File: src/rtl/spwm_rate_sched.sv
// Carrier rate scheduler: generates a square-wave carrier whose half-period
// divider ramps one count at a time toward a commanded target.
module spwm_rate_sched #(
   parameter int DIV_W       = 13,
   parameter int DIV_DEFAULT = 196,
   parameter int DIV_MIN     = 49,
   parameter int STEP_HALF   = 64
) (
   input  logic             clk_in,
   input  logic             reset,
   input  logic             enable,
   input  logic             cmd_valid,
   input  logic [DIV_W-1:0] cmd_div,
   output logic             cmd_ready,
   output logic             car_clk,
   output logic             tick,
   output logic [DIV_W-1:0] cur_div,
   output logic             ramping,
   output logic             cmd_clamped
);

   localparam int                DWELL_W    = (STEP_HALF > 1) ? $clog2(STEP_HALF) : 1;
   localparam logic [DWELL_W-1:0] DWELL_LAST = DWELL_W'(STEP_HALF - 1);
   localparam logic [DIV_W-1:0]   DIV_MIN_V  = DIV_W'(DIV_MIN);
   localparam logic [DIV_W-1:0]   DIV_DEF_V  = DIV_W'(DIV_DEFAULT);

   typedef enum logic [1:0] {IDLE, RUN, RAMP} state_t;

   state_t             state, state_nxt;
   logic [DIV_W-1:0]   cnt, cnt_nxt;
   logic [DIV_W-1:0]   target, target_nxt;
   logic [DIV_W-1:0]   cur_nxt;
   logic [DIV_W-1:0]   req_div;
   logic [DIV_W-1:0]   stepped;
   logic [DWELL_W-1:0] dwell, dwell_nxt;
   logic               car_nxt;
   logic               clamp_nxt;
   logic               accept;
   logic               wrap;

   always_ff @(posedge clk_in or posedge reset) begin
      if (reset) begin
         state       <= IDLE;
         cnt         <= '0;
         dwell       <= '0;
         car_clk     <= 1'b0;
         cmd_clamped <= 1'b0;
         cur_div     <= DIV_DEF_V;
         target      <= DIV_DEF_V;
      end else begin
         state       <= state_nxt;
         cnt         <= cnt_nxt;
         dwell       <= dwell_nxt;
         car_clk     <= car_nxt;
         cmd_clamped <= clamp_nxt;
         cur_div     <= cur_nxt;
         target      <= target_nxt;
      end
   end

   always_comb begin
      state_nxt  = state;
      cnt_nxt    = cnt;
      dwell_nxt  = dwell;
      car_nxt    = car_clk;
      cur_nxt    = cur_div;
      target_nxt = target;

      cmd_ready = (state != RAMP);
      ramping   = (state == RAMP);
      accept    = cmd_valid && cmd_ready;
      req_div   = (cmd_div < DIV_MIN_V) ? DIV_MIN_V : cmd_div;
      clamp_nxt = accept && (cmd_div < DIV_MIN_V);
      wrap      = (state != IDLE) && (cnt == cur_div);
      tick      = wrap;
      stepped   = (cur_div < target) ? cur_div + 1'b1 : cur_div - 1'b1;

      // While stopped there is no carrier to protect, so the divider jumps directly.
      if (accept) begin
         target_nxt = req_div;
         if (state == IDLE) cur_nxt = req_div;
      end

      if (state != IDLE) begin
         if (wrap) begin
            cnt_nxt = '0;
            car_nxt = ~car_clk;
         end else begin
            cnt_nxt = cnt + 1'b1;
         end
      end

      if (!enable) begin
         state_nxt = IDLE;
         cnt_nxt   = '0;
         car_nxt   = 1'b0;
         dwell_nxt = '0;
      end else begin
         case (state)
            IDLE: begin
               cnt_nxt   = '0;
               car_nxt   = 1'b0;
               dwell_nxt = '0;
               state_nxt = (target_nxt == cur_nxt) ? RUN : RAMP;
            end
            RUN: begin
               if (accept && (req_div != cur_div)) state_nxt = RAMP;
            end
            RAMP: begin
               // Divider only moves on a wrap so the running half-period completes intact.
               if (wrap) begin
                  if (dwell == DWELL_LAST) begin
                     cur_nxt   = stepped;
                     dwell_nxt = '0;
                     if (stepped == target) state_nxt = RUN;
                  end else begin
                     dwell_nxt = dwell + 1'b1;
                  end
               end
            end
            default: state_nxt = IDLE;
         endcase
      end
   end

endmodule

File: config.mk
export PLATFORM = ihp-sg13g2
export DESIGN_NAME = spwm_rate_sched
export DESIGN_NICKNAME = d
export VERILOG_FILES = /design/src/rtl/spwm_rate_sched.sv
export SDC_FILE = /design/constraint.sdc
export NUM_CORES = 1
export LEC_CHECK = 0
export BUFFER_PORTS_ARGS = -buffer_cell sg13g2_buf_2
export CAP_MARGIN = 20
export CORE_MARGIN = 20
export CORE_UTILIZATION = 30
export DETAILED_ROUTE_END_ITERATION = 8
export PLACE_DENSITY = 0.53
export SLEW_MARGIN = 5
export SYNTH_ARGS = -nofsm -noshare
export SYNTH_HDL_FRONTEND = slang
export SYNTH_SLANG_ARGS = --single-unit
File: constraint.sdc
create_clock -name clk_in -period 4.2 [get_ports clk_in]
set_clock_uncertainty 0.1 [all_clocks]
set_input_delay 0.63 -clock clk_in [delete_from_list [all_inputs] [get_ports clk_in]]
set_output_delay 0.63 -clock clk_in [all_outputs]
set_load 0.02 [all_outputs]
Word level (Yosys, flattened, before mapping)

Index checks and enable logic that the tools add are counted.
W data, S select, Z words.

Bits in registers: 49
Bits of input ports: 17
Output and inout bits: 18
Logic and storage cells: 66

$add $sub $neg: 4
Magnitude comparators: 2
Equal/unequal tests: 15
Muxes and demuxes: 28
Bitwise operators: 1
Reductions and logical operators: 9

Operators by type and width:

| kind                    | number |
|---|---|
| $mux W13                | 13 |
| $eq A13 B13 Y1          | 3 |
| $add A13 B1 Y13 const B | 2 |
| $mux W6                 | 3 |
| $lt A13 B13 Y1          | 1 |
| $lt A13 B6 Y1 const B   | 1 |
| $ne A13 B13 Y1          | 1 |
| $sub A13 B1 Y13 const B | 1 |
| $mux W2                 | 6 |
| $pmux W6 S2             | 1 |
| $ne A3 B1 Y1 const B    | 3 |
| $add A6 B1 Y6 const B   | 1 |
| $eq A6 B6 Y1 const B    | 1 |
| $ne A3 B2 Y1 const B    | 2 |
| $ne A3 B3 Y1 const B    | 2 |
| $pmux W2 S3             | 1 |
| $logic_and A1 B1 Y1     | 4 |
| $mux W1                 | 4 |
| $reduce_and A2 Y1       | 2 |
| $reduce_and A4 Y1       | 1 |
| $eq A2 B1 Y1 const B    | 1 |
| $eq A2 B2 Y1 const B    | 1 |
| $logic_not A2 Y1        | 1 |
| $ne A2 B2 Y1 const B    | 1 |
| 2 further kinds         | 2 |

Logic depth before layout (Yosys ltp)

Gate-level depths: netlist of the first run.

Depth after elaboration: 8
Depth in mapped cells: 13
Mapped depth without buffers: 11

Worst setup path before layout of the first run

Ideal clock, no wire load.

Kind: input -> register
Start point: input cmd_div[8]
End point: register state[1]
Library setup time: 0.119 ns
Data arrival time: 1.828 ns
Required time: 3.981 ns
Path slack: 2.153 ns
Cell stages on the path: 11
Path buffers: 1
Cells stage by stage: nor4_1 -> and2_1 -> buf_1 -> a21oi_1 -> o21ai_1 -> xor2_1 -> nor4_1 -> nand4_1 -> a21oi_1 -> nor4_1 -> a21o_1

Elaborated cells between the ends (all ways): 13
Classes of those cells: order compare (1); eq/ne (3); mux (7); reduce/logical (2)

RTL lines:

| element              | line | text |
|---|---|---|
| from (decl)          | 13   | `input logic [DIV_W-1:0] cmd_div,` |
| $lt A13 B6 Y1        | 72   | `req_div = (cmd_div < DIV_MIN_V) ? DIV_MIN_V : cmd_div;` |
| $mux W13             | 72   |  |
| $mux W13             | 79   | `if (accept) begin` |
| net target_nxt[0]    | 31   | `logic [DIV_W-1:0] target, target_nxt;` |
| $eq A13 B13 Y1       | 104  | `state_nxt = (target_nxt == cur_nxt) ? RUN : RAMP;` |
| $mux W2              | 104  |  |
| $pmux W2 S3          | 99   | `case (state)` |
| $mux W2              | 93   | `if (!enable) begin` |
| to (signal assigned) | 51   | `state <= state_nxt;` |
| to (decl)            | 29   | `state_t state, state_nxt;` |

The timed path passes the listed nets, and every way through them passes these cells.
A chain may end at the register's enable or synchronous reset.

Final worst setup path of the first run

Start point: register cur_div[6]
End point: register cur_div[7]

Longest elaborated chain between the ends: 6
Elaborated cells between the ends (all ways): 10
Classes of those cells: add/sub (2); order compare (1); eq/ne (1); mux (5); reduce/logical (1)

RTL lines:

| element                                 | line | text |
|---|---|---|
| from (decl)                             | 17   | `output logic [DIV_W-1:0] cur_div,` |
| from (signal assigned)                  | 56   | `cur_div <= cur_nxt;` |
| $sub A13 B1 Y13 (tied with other cells) | 76   | `stepped = (cur_div < target) ? cur_div + 1'b1 : cur_div - 1'b1;` |
| $mux W13                                | 76   |  |
| $mux W13                                | 112  | `if (dwell == DWELL_LAST) begin` |
| $mux W13 (*)                            | 111  | `if (wrap) begin` |
| $mux W13 (*)                            | 99   |  |
| $mux W13 (*)                            | 93   |  |

Every way passes the cells marked *; elsewhere a longest branch is shown, timed or not.

==> results of run 1 <==
-- sequential cells by signal, summed over array words and instances, names as in the netlist --
signal,count
dwell,6
state,2
car_clk,1
cur_div,13
cnt,13
cmd_clamped,1
target,13
-- worst max path at each step --
stage	slack, ns	to
3_3_place_gp	1.40	cur_div[7]$_DFF_PP1_
2_1_floorplan	2.15	state[1]$_DFFE_PP0P_
6_report	1.41	cur_div[7]$_DFF_PP1_
5_1_grt	1.20	cur_div[7]$_DFF_PP1_
4_1_cts	1.42	cur_div[7]$_DFF_PP1_
3_5_place_dp	1.44	cur_div[7]$_DFF_PP1_
-- cell usage after synthesis (13+ instances only) --
cell / count / area share [%]
sg13g2_xor2_1: 34 / 6.5
sg13g2_o21ai_1: 48 / 5.8
sg13g2_xnor2_1: 33 / 6.4
sg13g2_mux2_1: 13 / 3.1
sg13g2_nor2_1: 65 / 6.3
sg13g2_nand2b_1: 25 / 3.0
sg13g2_buf_1: 14 / 1.3
sg13g2_dfrbpq_1: 49 / 32
sg13g2_a21oi_1: 30 / 3.6
sg13g2_nor3_1: 14 / 1.7
sg13g2_inv_1: 23 / 1.7
sg13g2_nand2_1: 40 / 3.8
sg13g2_nand3_1: 18 / 2.2
sg13g2_and2_1: 19 / 2.3
-- logic make-up after synthesis --
| family | synth area share [%] |
|---|---|
| flip-flops | 31.8 |
| AO/OA/AOI/OAI | 13.3 |
| buffers and inverters | 7.84 |
| AND/OR/NAND/NOR | 30.2 |
| XOR/XNOR | 12.9 |
| multiplexers | 3.90 |
-- layout make-up --
| type | count | area share [%] |
|---|---|---|
| flip-flops and latches | 49 | 30.3 |
| multi-input cells | 434 | 57.4 |
| clock buffers | 9 | 2.68 |
| clock inverters | 7 | 0.481 |
| repair buffers | 74 | 7.55 |
| inverters | 23 | 1.58 |
-- per-stage QoR --
stage	utilization (%)	cells
finish	32.3	596
global route	32.3	596
CTS	32.3	596
detailed placement	31.3	580
global placement	31.3	580
floorplan	-	545
-- power breakdown --
| group | total [mW] | internal, mW | switching, mW |
|---|---|---|---|
| Clock | 0.291 | 0.163 | 0.127 |
| Combinational | 0.698 | 0.278 | 0.420 |
| Sequential | 0.767 | 0.711 | 0.0561 |
| Total | 1.76 | 1.15 | 0.603 |
-- routing by layer --
layer	up-vias	routed length, µm
Metal2	1927	9340
Metal1	1997	-
Metal5	-	16
Metal3	122	7500
Metal4	4	646
-- worst min-delay path: stages, from the launching register on --
cell	delay, ns
sg13g2_dfrbpq_1	0.19
sg13g2_nand2b_1	0.04
sg13g2_a21oi_1	0.05
==> impl_metrics.json, run 1 <==
{
  "status": "complete, no violations",
  "cts_hold_repair.buffers": 0,
  "dp_hpwl_mm": 14.3,
  "fanout_violations": 0,
  "max-slew-margin-rel_pct": 82.3,
  "power.density_nw_per_um2": 222,
  "overflow_left_after_global_routing": 0,
  "drive_gt1_share_pct": 8.72,
  "tapCellCount": 0,
  "hold_class": "reg2reg",
  "starting_density_of_the_core_pct": 30.7,
  "largest_net_degree_at_the_start_of_global_routing": 9,
  "pin_count": 35,
  "detail_route.vias_per_cell": 6.80,
  "rsz0062_at_grt": "no",
  "post-route-drc-count": 0,
  "rows": 41,
  "antenna_left": 0,
  "root_buffer_selected_by_cts": "sg13g2_buf_8",
  "setup-violations-final": 0,
  "post_cts.resized_instances": 0,
  "syn_inst": 545,
  "critPathCaptureType": "register",
  "drv_slew": 0,
  "drv_cap": 0,
  "first_global_vias": 3992,
  "start_kind": "register",
  "r2r_setup_slack_ns": 1.41,
  "dp_slack_ns": 1.44,
  "r2r_end": "cur_div[7]$_DFF_PP1_",
  "design.die.area_um2": 39400,
  "synth.distinct_cells": 37,
  "final.setup.tns_ns": 0,
  "worst_slew_pin_slew_ns": 0.443,
  "final_area_um2": 7930,
  "worst_hold_path.num_cells": 2,
  "critical_path.reg2reg.startpoint": "cur_div[6]$_DFF_PP1_",
  "grt_util_metal4_pct": 0.182,
  "timing.critical_path.slowest_stage_cell": "sg13g2_nand4_1",
  "clock_transition_time_at_the_flip_flop_clock_pins_of_the_worst_setup_and_hold_paths_ns": 0.03,
  "multi_input_area_um2": 4550,
  "vdd_drop_max_mv": 1.76,
  "layout.filler_cells": 1666,
  "avgRoutedWirePerCell_um": 29.4,
  "clk_sinks": 49,
  "placeableCoreArea_um2": 24500,
  "finalNetCount": 608,
  "worstSetupPathDepth": 10,
  "postSynthAreaPerCell_um2": 13.8,
  "cp_slowest_stage_delay_ns": 0.42,
  "final_hold_viol_count": 0,
  "final-seq-area_um2": 2400,
  "yosysSeqAreaShare_pct": 31.8,
  "final_common_cell": "sg13g2_nor2_1",
  "hp-start": "dwell[5]$_DFFE_PP0P_",
  "worst_path_top_cell_family_by_delay": "simple AND/OR/NAND/NOR gates",
  "detailedRoute.firstPassIterationCount": 4,
  "period_share_pct": 66.3,
  "grt_util_all_layers_pct": 5.92,
  "layout.cells.most_common_list": "sg13g2_nor2_1, sg13g2_dfrbpq_1, sg13g2_o21ai_1",
  "grtUsagemetal3_pct": 9.20,
  "leakage_nw": 1060,
  "post_cts.repair.setup_buffers": 0,
  "timing.setup.critical_path_class": "reg2reg",
  "post-route-worst-setup-slack_ns": 1.41,
  "die_w_um": 199,
  "diodes": 0,
  "worst_hold_path_endpoint": "dwell[5]$_DFFE_PP0P_",
  "postRouteWirelength_mm": 17.5,
  "critPathLaunch": "cur_div[6]$_DFF_PP1_",
  "postSynthNetCount": 562,
  "period_minus_slack_ns": 2.79,
  "die_boundary_height_um": 199,
  "clock_latency_on_the_worst_skew_pair_ns": 0.18,
  "worstPathMaxFanout": 8,
  "postPlaceCellArea_um2": 7670,
  "grt_first_pass_wirelength_mm": 26.9,
  "power.total_mw": 1.76,
  "crit_chain": "buf_1, xor2_1, nand4_1, nor4_2, nand4_1, nor2_1, buf_1, nor2_1, a21o_1, a221oi_1",
  "synthFlopType": "sg13g2_dfrbpq_1",
  "flow.area_growth_from_synthesis_pct": 5.08,
  "buffer_ports.inserted": 34,
  "finalWeightedCongestion": 0.484,
  "synth-seq-cells": 49,
  "busiest_layer": "Metal2",
  "fmax_ghz": 0.359,
  "netlist_area_before_placement_um2": 7540,
  "critPathRequiredTime_ns": 4.14,
  "cts.path.max_buffers": 2,
  "cts_tree": "done",
  "crit_buf_inv": 2,
  "cts_made_buffers": 9,
  "synth-warning-count": 1,
  "cts-htree-levels": 3,
  "fin_worst_hold_slack_ns": 0.222,
  "first_iter_violations": 195,
  "num_vias": 4050,
  "number_of_antenna_violations_at_the_first_check_in_global_routing": 0,
  "reg2regPathDepth": 10,
  "global_route.usage.metal2_pct": 15.0,
  "cp_data_arrival_time_ns": 2.72
}
(Power assumes the default switching activity.)
==> run 2: changes to the inputs <==
--- a/config.mk
+++ b/config.mk
@@ -5,12 +5,13 @@
 export SDC_FILE = /design/constraint.sdc
 export NUM_CORES = 1
 export LEC_CHECK = 0
+export ABC_AREA = 1
 export BUFFER_PORTS_ARGS = -buffer_cell sg13g2_buf_2
 export CAP_MARGIN = 20
 export CORE_MARGIN = 20
 export CORE_UTILIZATION = 30
 export DETAILED_ROUTE_END_ITERATION = 8
-export PLACE_DENSITY = 0.53
+export PLACE_DENSITY = 0.55
 export SLEW_MARGIN = 5
 export SYNTH_ARGS = -nofsm -noshare
 export SYNTH_HDL_FRONTEND = slang
==> constraint.sdc (replaced) <==
create_clock -name clk_in -period 2.4 [get_ports clk_in]
set_clock_uncertainty 0.1 [all_clocks]
set_input_delay 0.36 -clock clk_in [delete_from_list [all_inputs] [get_ports clk_in]]
set_output_delay 0.36 -clock clk_in [all_outputs]
set_load 0.02 [all_outputs]
==> impl_metrics.json, run 2 <==
{
  "detailedRoute.firstPassIterationCount": 4,
  "dp_hpwl_mm": 14.1,
  "number_of_antenna_violations_at_the_first_check_in_global_routing": 0,
  "period_share_pct": 108,
  "finalNetCount": 768,
  "critPathRequiredTime_ns": 2.36,
  "grt_first_pass_wirelength_mm": 27.0,
  "diodes": 0,
  "yosysSeqAreaShare_pct": 35.0,
  "synthFlopType": "sg13g2_dfrbpq_1",
  "cts_tree": "done",
  "largest_net_degree_at_the_start_of_global_routing": 9,
  "worst_hold_path.num_cells": 2,
  "period_minus_slack_ns": 2.59,
  "reg2regPathDepth": 32,
  "layout.filler_cells": 1494,
  "synth.most_common_cell": "sg13g2_nand2_1",
  "drv_cap": 0,
  "worstPathMaxFanout": 3,
  "cp_data_arrival_time_ns": 2.54,
  "cts_made_buffers": 9,
  "first_iter_violations": 187,
  "buffer_ports.inserted": 34,
  "grt_util_all_layers_pct": 6.46,
  "cts.path.max_buffers": 2,
  "violations": "negative setup slack",
  "xor_xnor_share_of_the_synthesized_area_pct": 9.52,
  "first_global_vias": 4277,
  "syn_inst": 541,
  "overflow_left_after_global_routing": 0,
  "biggest_regs": "cnt x13, cur_div x13, target x13",
  "fraction_of_synthesized_area_in_multiplexers_pct": 0.529,
  "num_vias": 4177,
  "final_common_cell": "sg13g2_buf_1",
  "drive_gt1_share_pct": 17.3,
  "critPathLaunch": "cur_div[0]$_DFF_PP0_",
  "die_w_um": 191,
  "drv_slew": 0,
  "synth-warning-count": 1,
  "detail_route.vias_per_cell": 5.53,
  "cts-htree-levels": 3,
  "synth.distinct_cells": 32,
  "tapCellCount": 0,
  "layout.cells.most_common_list": "sg13g2_buf_1, sg13g2_nand2_1, sg13g2_inv_1, sg13g2_nor2_1, sg13g2_buf_2",
  "antenna_left": 0,
  "final_hold_viol_count": 0,
  "fanout_violations": 0,
  "die_boundary_height_um": 191,
  "netlist_area_before_placement_um2": 6860,
  "hold_class": "reg2reg",
  "starting_density_of_the_core_pct": 30.9,
  "finish.cell_count_without_fillers": 756,
  "max-slew-margin-rel_pct": 88.8,
  "finalWeightedCongestion": 0.490,
  "synth_comb_area_leader": "simple AND/OR/NAND/NOR gates",
  "cts_hold_repair.buffers": 0,
  "post-route-worst-setup-slack_ns": -0.187,
  "design.die.area_um2": 36600,
  "leading_post_synthesis_cells_by_cell_area": "sg13g2_dfrbpq_1, sg13g2_nand2_1, sg13g2_nor2_1",
  "timing.critical_path.slowest_stage_cell": "sg13g2_dfrbpq_2",
  "worst_slew_pin_slew_ns": 0.281,
  "post-place-cells": 727,
  "hp-start": "dwell[3]$_DFFE_PP0P_",
  "placeableCoreArea_um2": 22200,
  "timing.setup.critical_path_class": "reg2reg",
  "clock_transition_time_at_the_flip_flop_clock_pins_of_the_worst_setup_and_hold_paths_ns": 0.03,
  "rsz0062_at_grt": "yes",
  "status": "finished with violations",
  "critPathCaptureType": "register",
  "flow.area_growth_from_synthesis_pct": 28.1,
  "clock_latency_on_the_worst_skew_pair_ns": 0.18,
  "root_buffer_selected_by_cts": "sg13g2_buf_8",
  "cp_slowest_stage_delay_ns": 0.21,
  "postSynthNetCount": 558,
  "library_cell_with_the_largest_summed_area_after_synthesis": "sg13g2_dfrbpq_1",
  "post-route-drc-count": 0,
  "fin_worst_hold_slack_ns": 0.180,
  "postRouteWirelength_mm": 17.2,
  "fmax_ghz": 0.387,
  "yosys.area.top_type_share_pct": 35.0,
  "pin_count": 35,
  "synth_compound_area_share_pct": 12.7,
  "synthSimpleGateAreaFrac_pct": 32.5,
  "postSynthAreaPerCell_um2": 12.7,
  "start_kind": "register",
  "synth_commonest_cells": "sg13g2_nand2_1, sg13g2_nor2_1, sg13g2_inv_1",
  "synth-seq-cells": 49,
  "rows": 39,
  "critical_path.reg2reg.startpoint": "cur_div[0]$_DFF_PP0_",
  "avgRoutedWirePerCell_um": 22.8,
  "clk_sinks": 49,
  "critical-path-top-cell-by-count": "sg13g2_nand2_2",
  "setup-violations-final": 3
}
## run 2: cell types whose count changed in the layout (fill, tap and decap cells not counted), sizes merged, moves of 12 or more
cell    delta
nand2     +68
nand2b    -19
and2      -17
xor2      -21
inv       +49
buf      +145
nand3     +13
mux2      -12
nor2      +12
## run 2: layout make-up
| type | instances | area (µm²) | area share (%) |
|---|---|---|---|
| Clock inverter | 7 | 38.1 | 0.434 |
| Clock buffer | 9 | 212 | 2.42 |
| Sequential cell | 49 | 2420 | 27.5 |
| Inverter | 72 | 445 | 5.06 |
| Timing Repair Buffer | 219 | 1830 | 20.8 |
| Multi-Input combinational cell | 400 | 3850 | 43.8 |
## run 2: metal layers
metal / vias up / wire length (µm) / track usage (%)
Metal1: 2213 / - / -
Metal3: 122 / 7650 / 10.5
Metal2: 1842 / 8690 / 15.8
Metal5: - / 0 / 0
Metal4: 0 / 882 / 0.197
## run 2: metrics by stage
stage	setup TNS [ns]	util (%)	area, µm²	worst slack [ns]
after detailed placement	-0.727	37.3	8280	-0.310
after floorplan	0	-	6860	0.0641
final	-0.440	39.6	8790	-0.187
after global routing	-1.14	39.6	8790	-0.403
after CTS	-0.398	39.3	8720	-0.178
after global placement	-0.738	37.3	8280	-0.322
## run 2: timing repair
action	CTS	global route
pin swaps	11	4
endpoints found under the setup margin	3	5
setup buffers	12	3
gates resized for setup	19	12
## run 2: path summary, 6_finish.rpt
check | end | slack [ns]
setup / recovery | state[1]$_DFFE_PP0P_ | -0.19
hold / removal | dwell[3]$_DFFE_PP0P_ | 0.18
setup reg to reg | state[1]$_DFFE_PP0P_ | -0.19
hold reg to reg | dwell[3]$_DFFE_PP0P_ | 0.18
max in group asynchronous | cur_div[7]$_DFF_PP1_ | 1.18
min in group asynchronous | dwell[3]$_DFFE_PP0P_ | 0.47
## run 2: worst max-delay path: cells and delay by family, from the launching register on
kind / cells / cell delay (ns)
AND/OR/NAND/NOR: 26 / 1.75
flip-flops: 1 / 0.21
buffers and inverters: 3 / 0.20
AO/OA/AOI/OAI: 3 / 0.20
## run 2: kinds of logic (layout without fill, tap and decap cells)
| kind of cell | Yosys count | count (layout) |
|---|---|---|
| compound gates | 89 | 89 |
| simple gates | 264 | 264 |
| mux | 2 | 2 |
| xor+xnor | 45 | 45 |
| flops | 49 | 49 |
| buf+inv | 92 | 307 |
Power of run 2 is left out: the tool's default activity adds up to more than one toggle a clock period on the data nets, which glitch-free logic cannot reach.
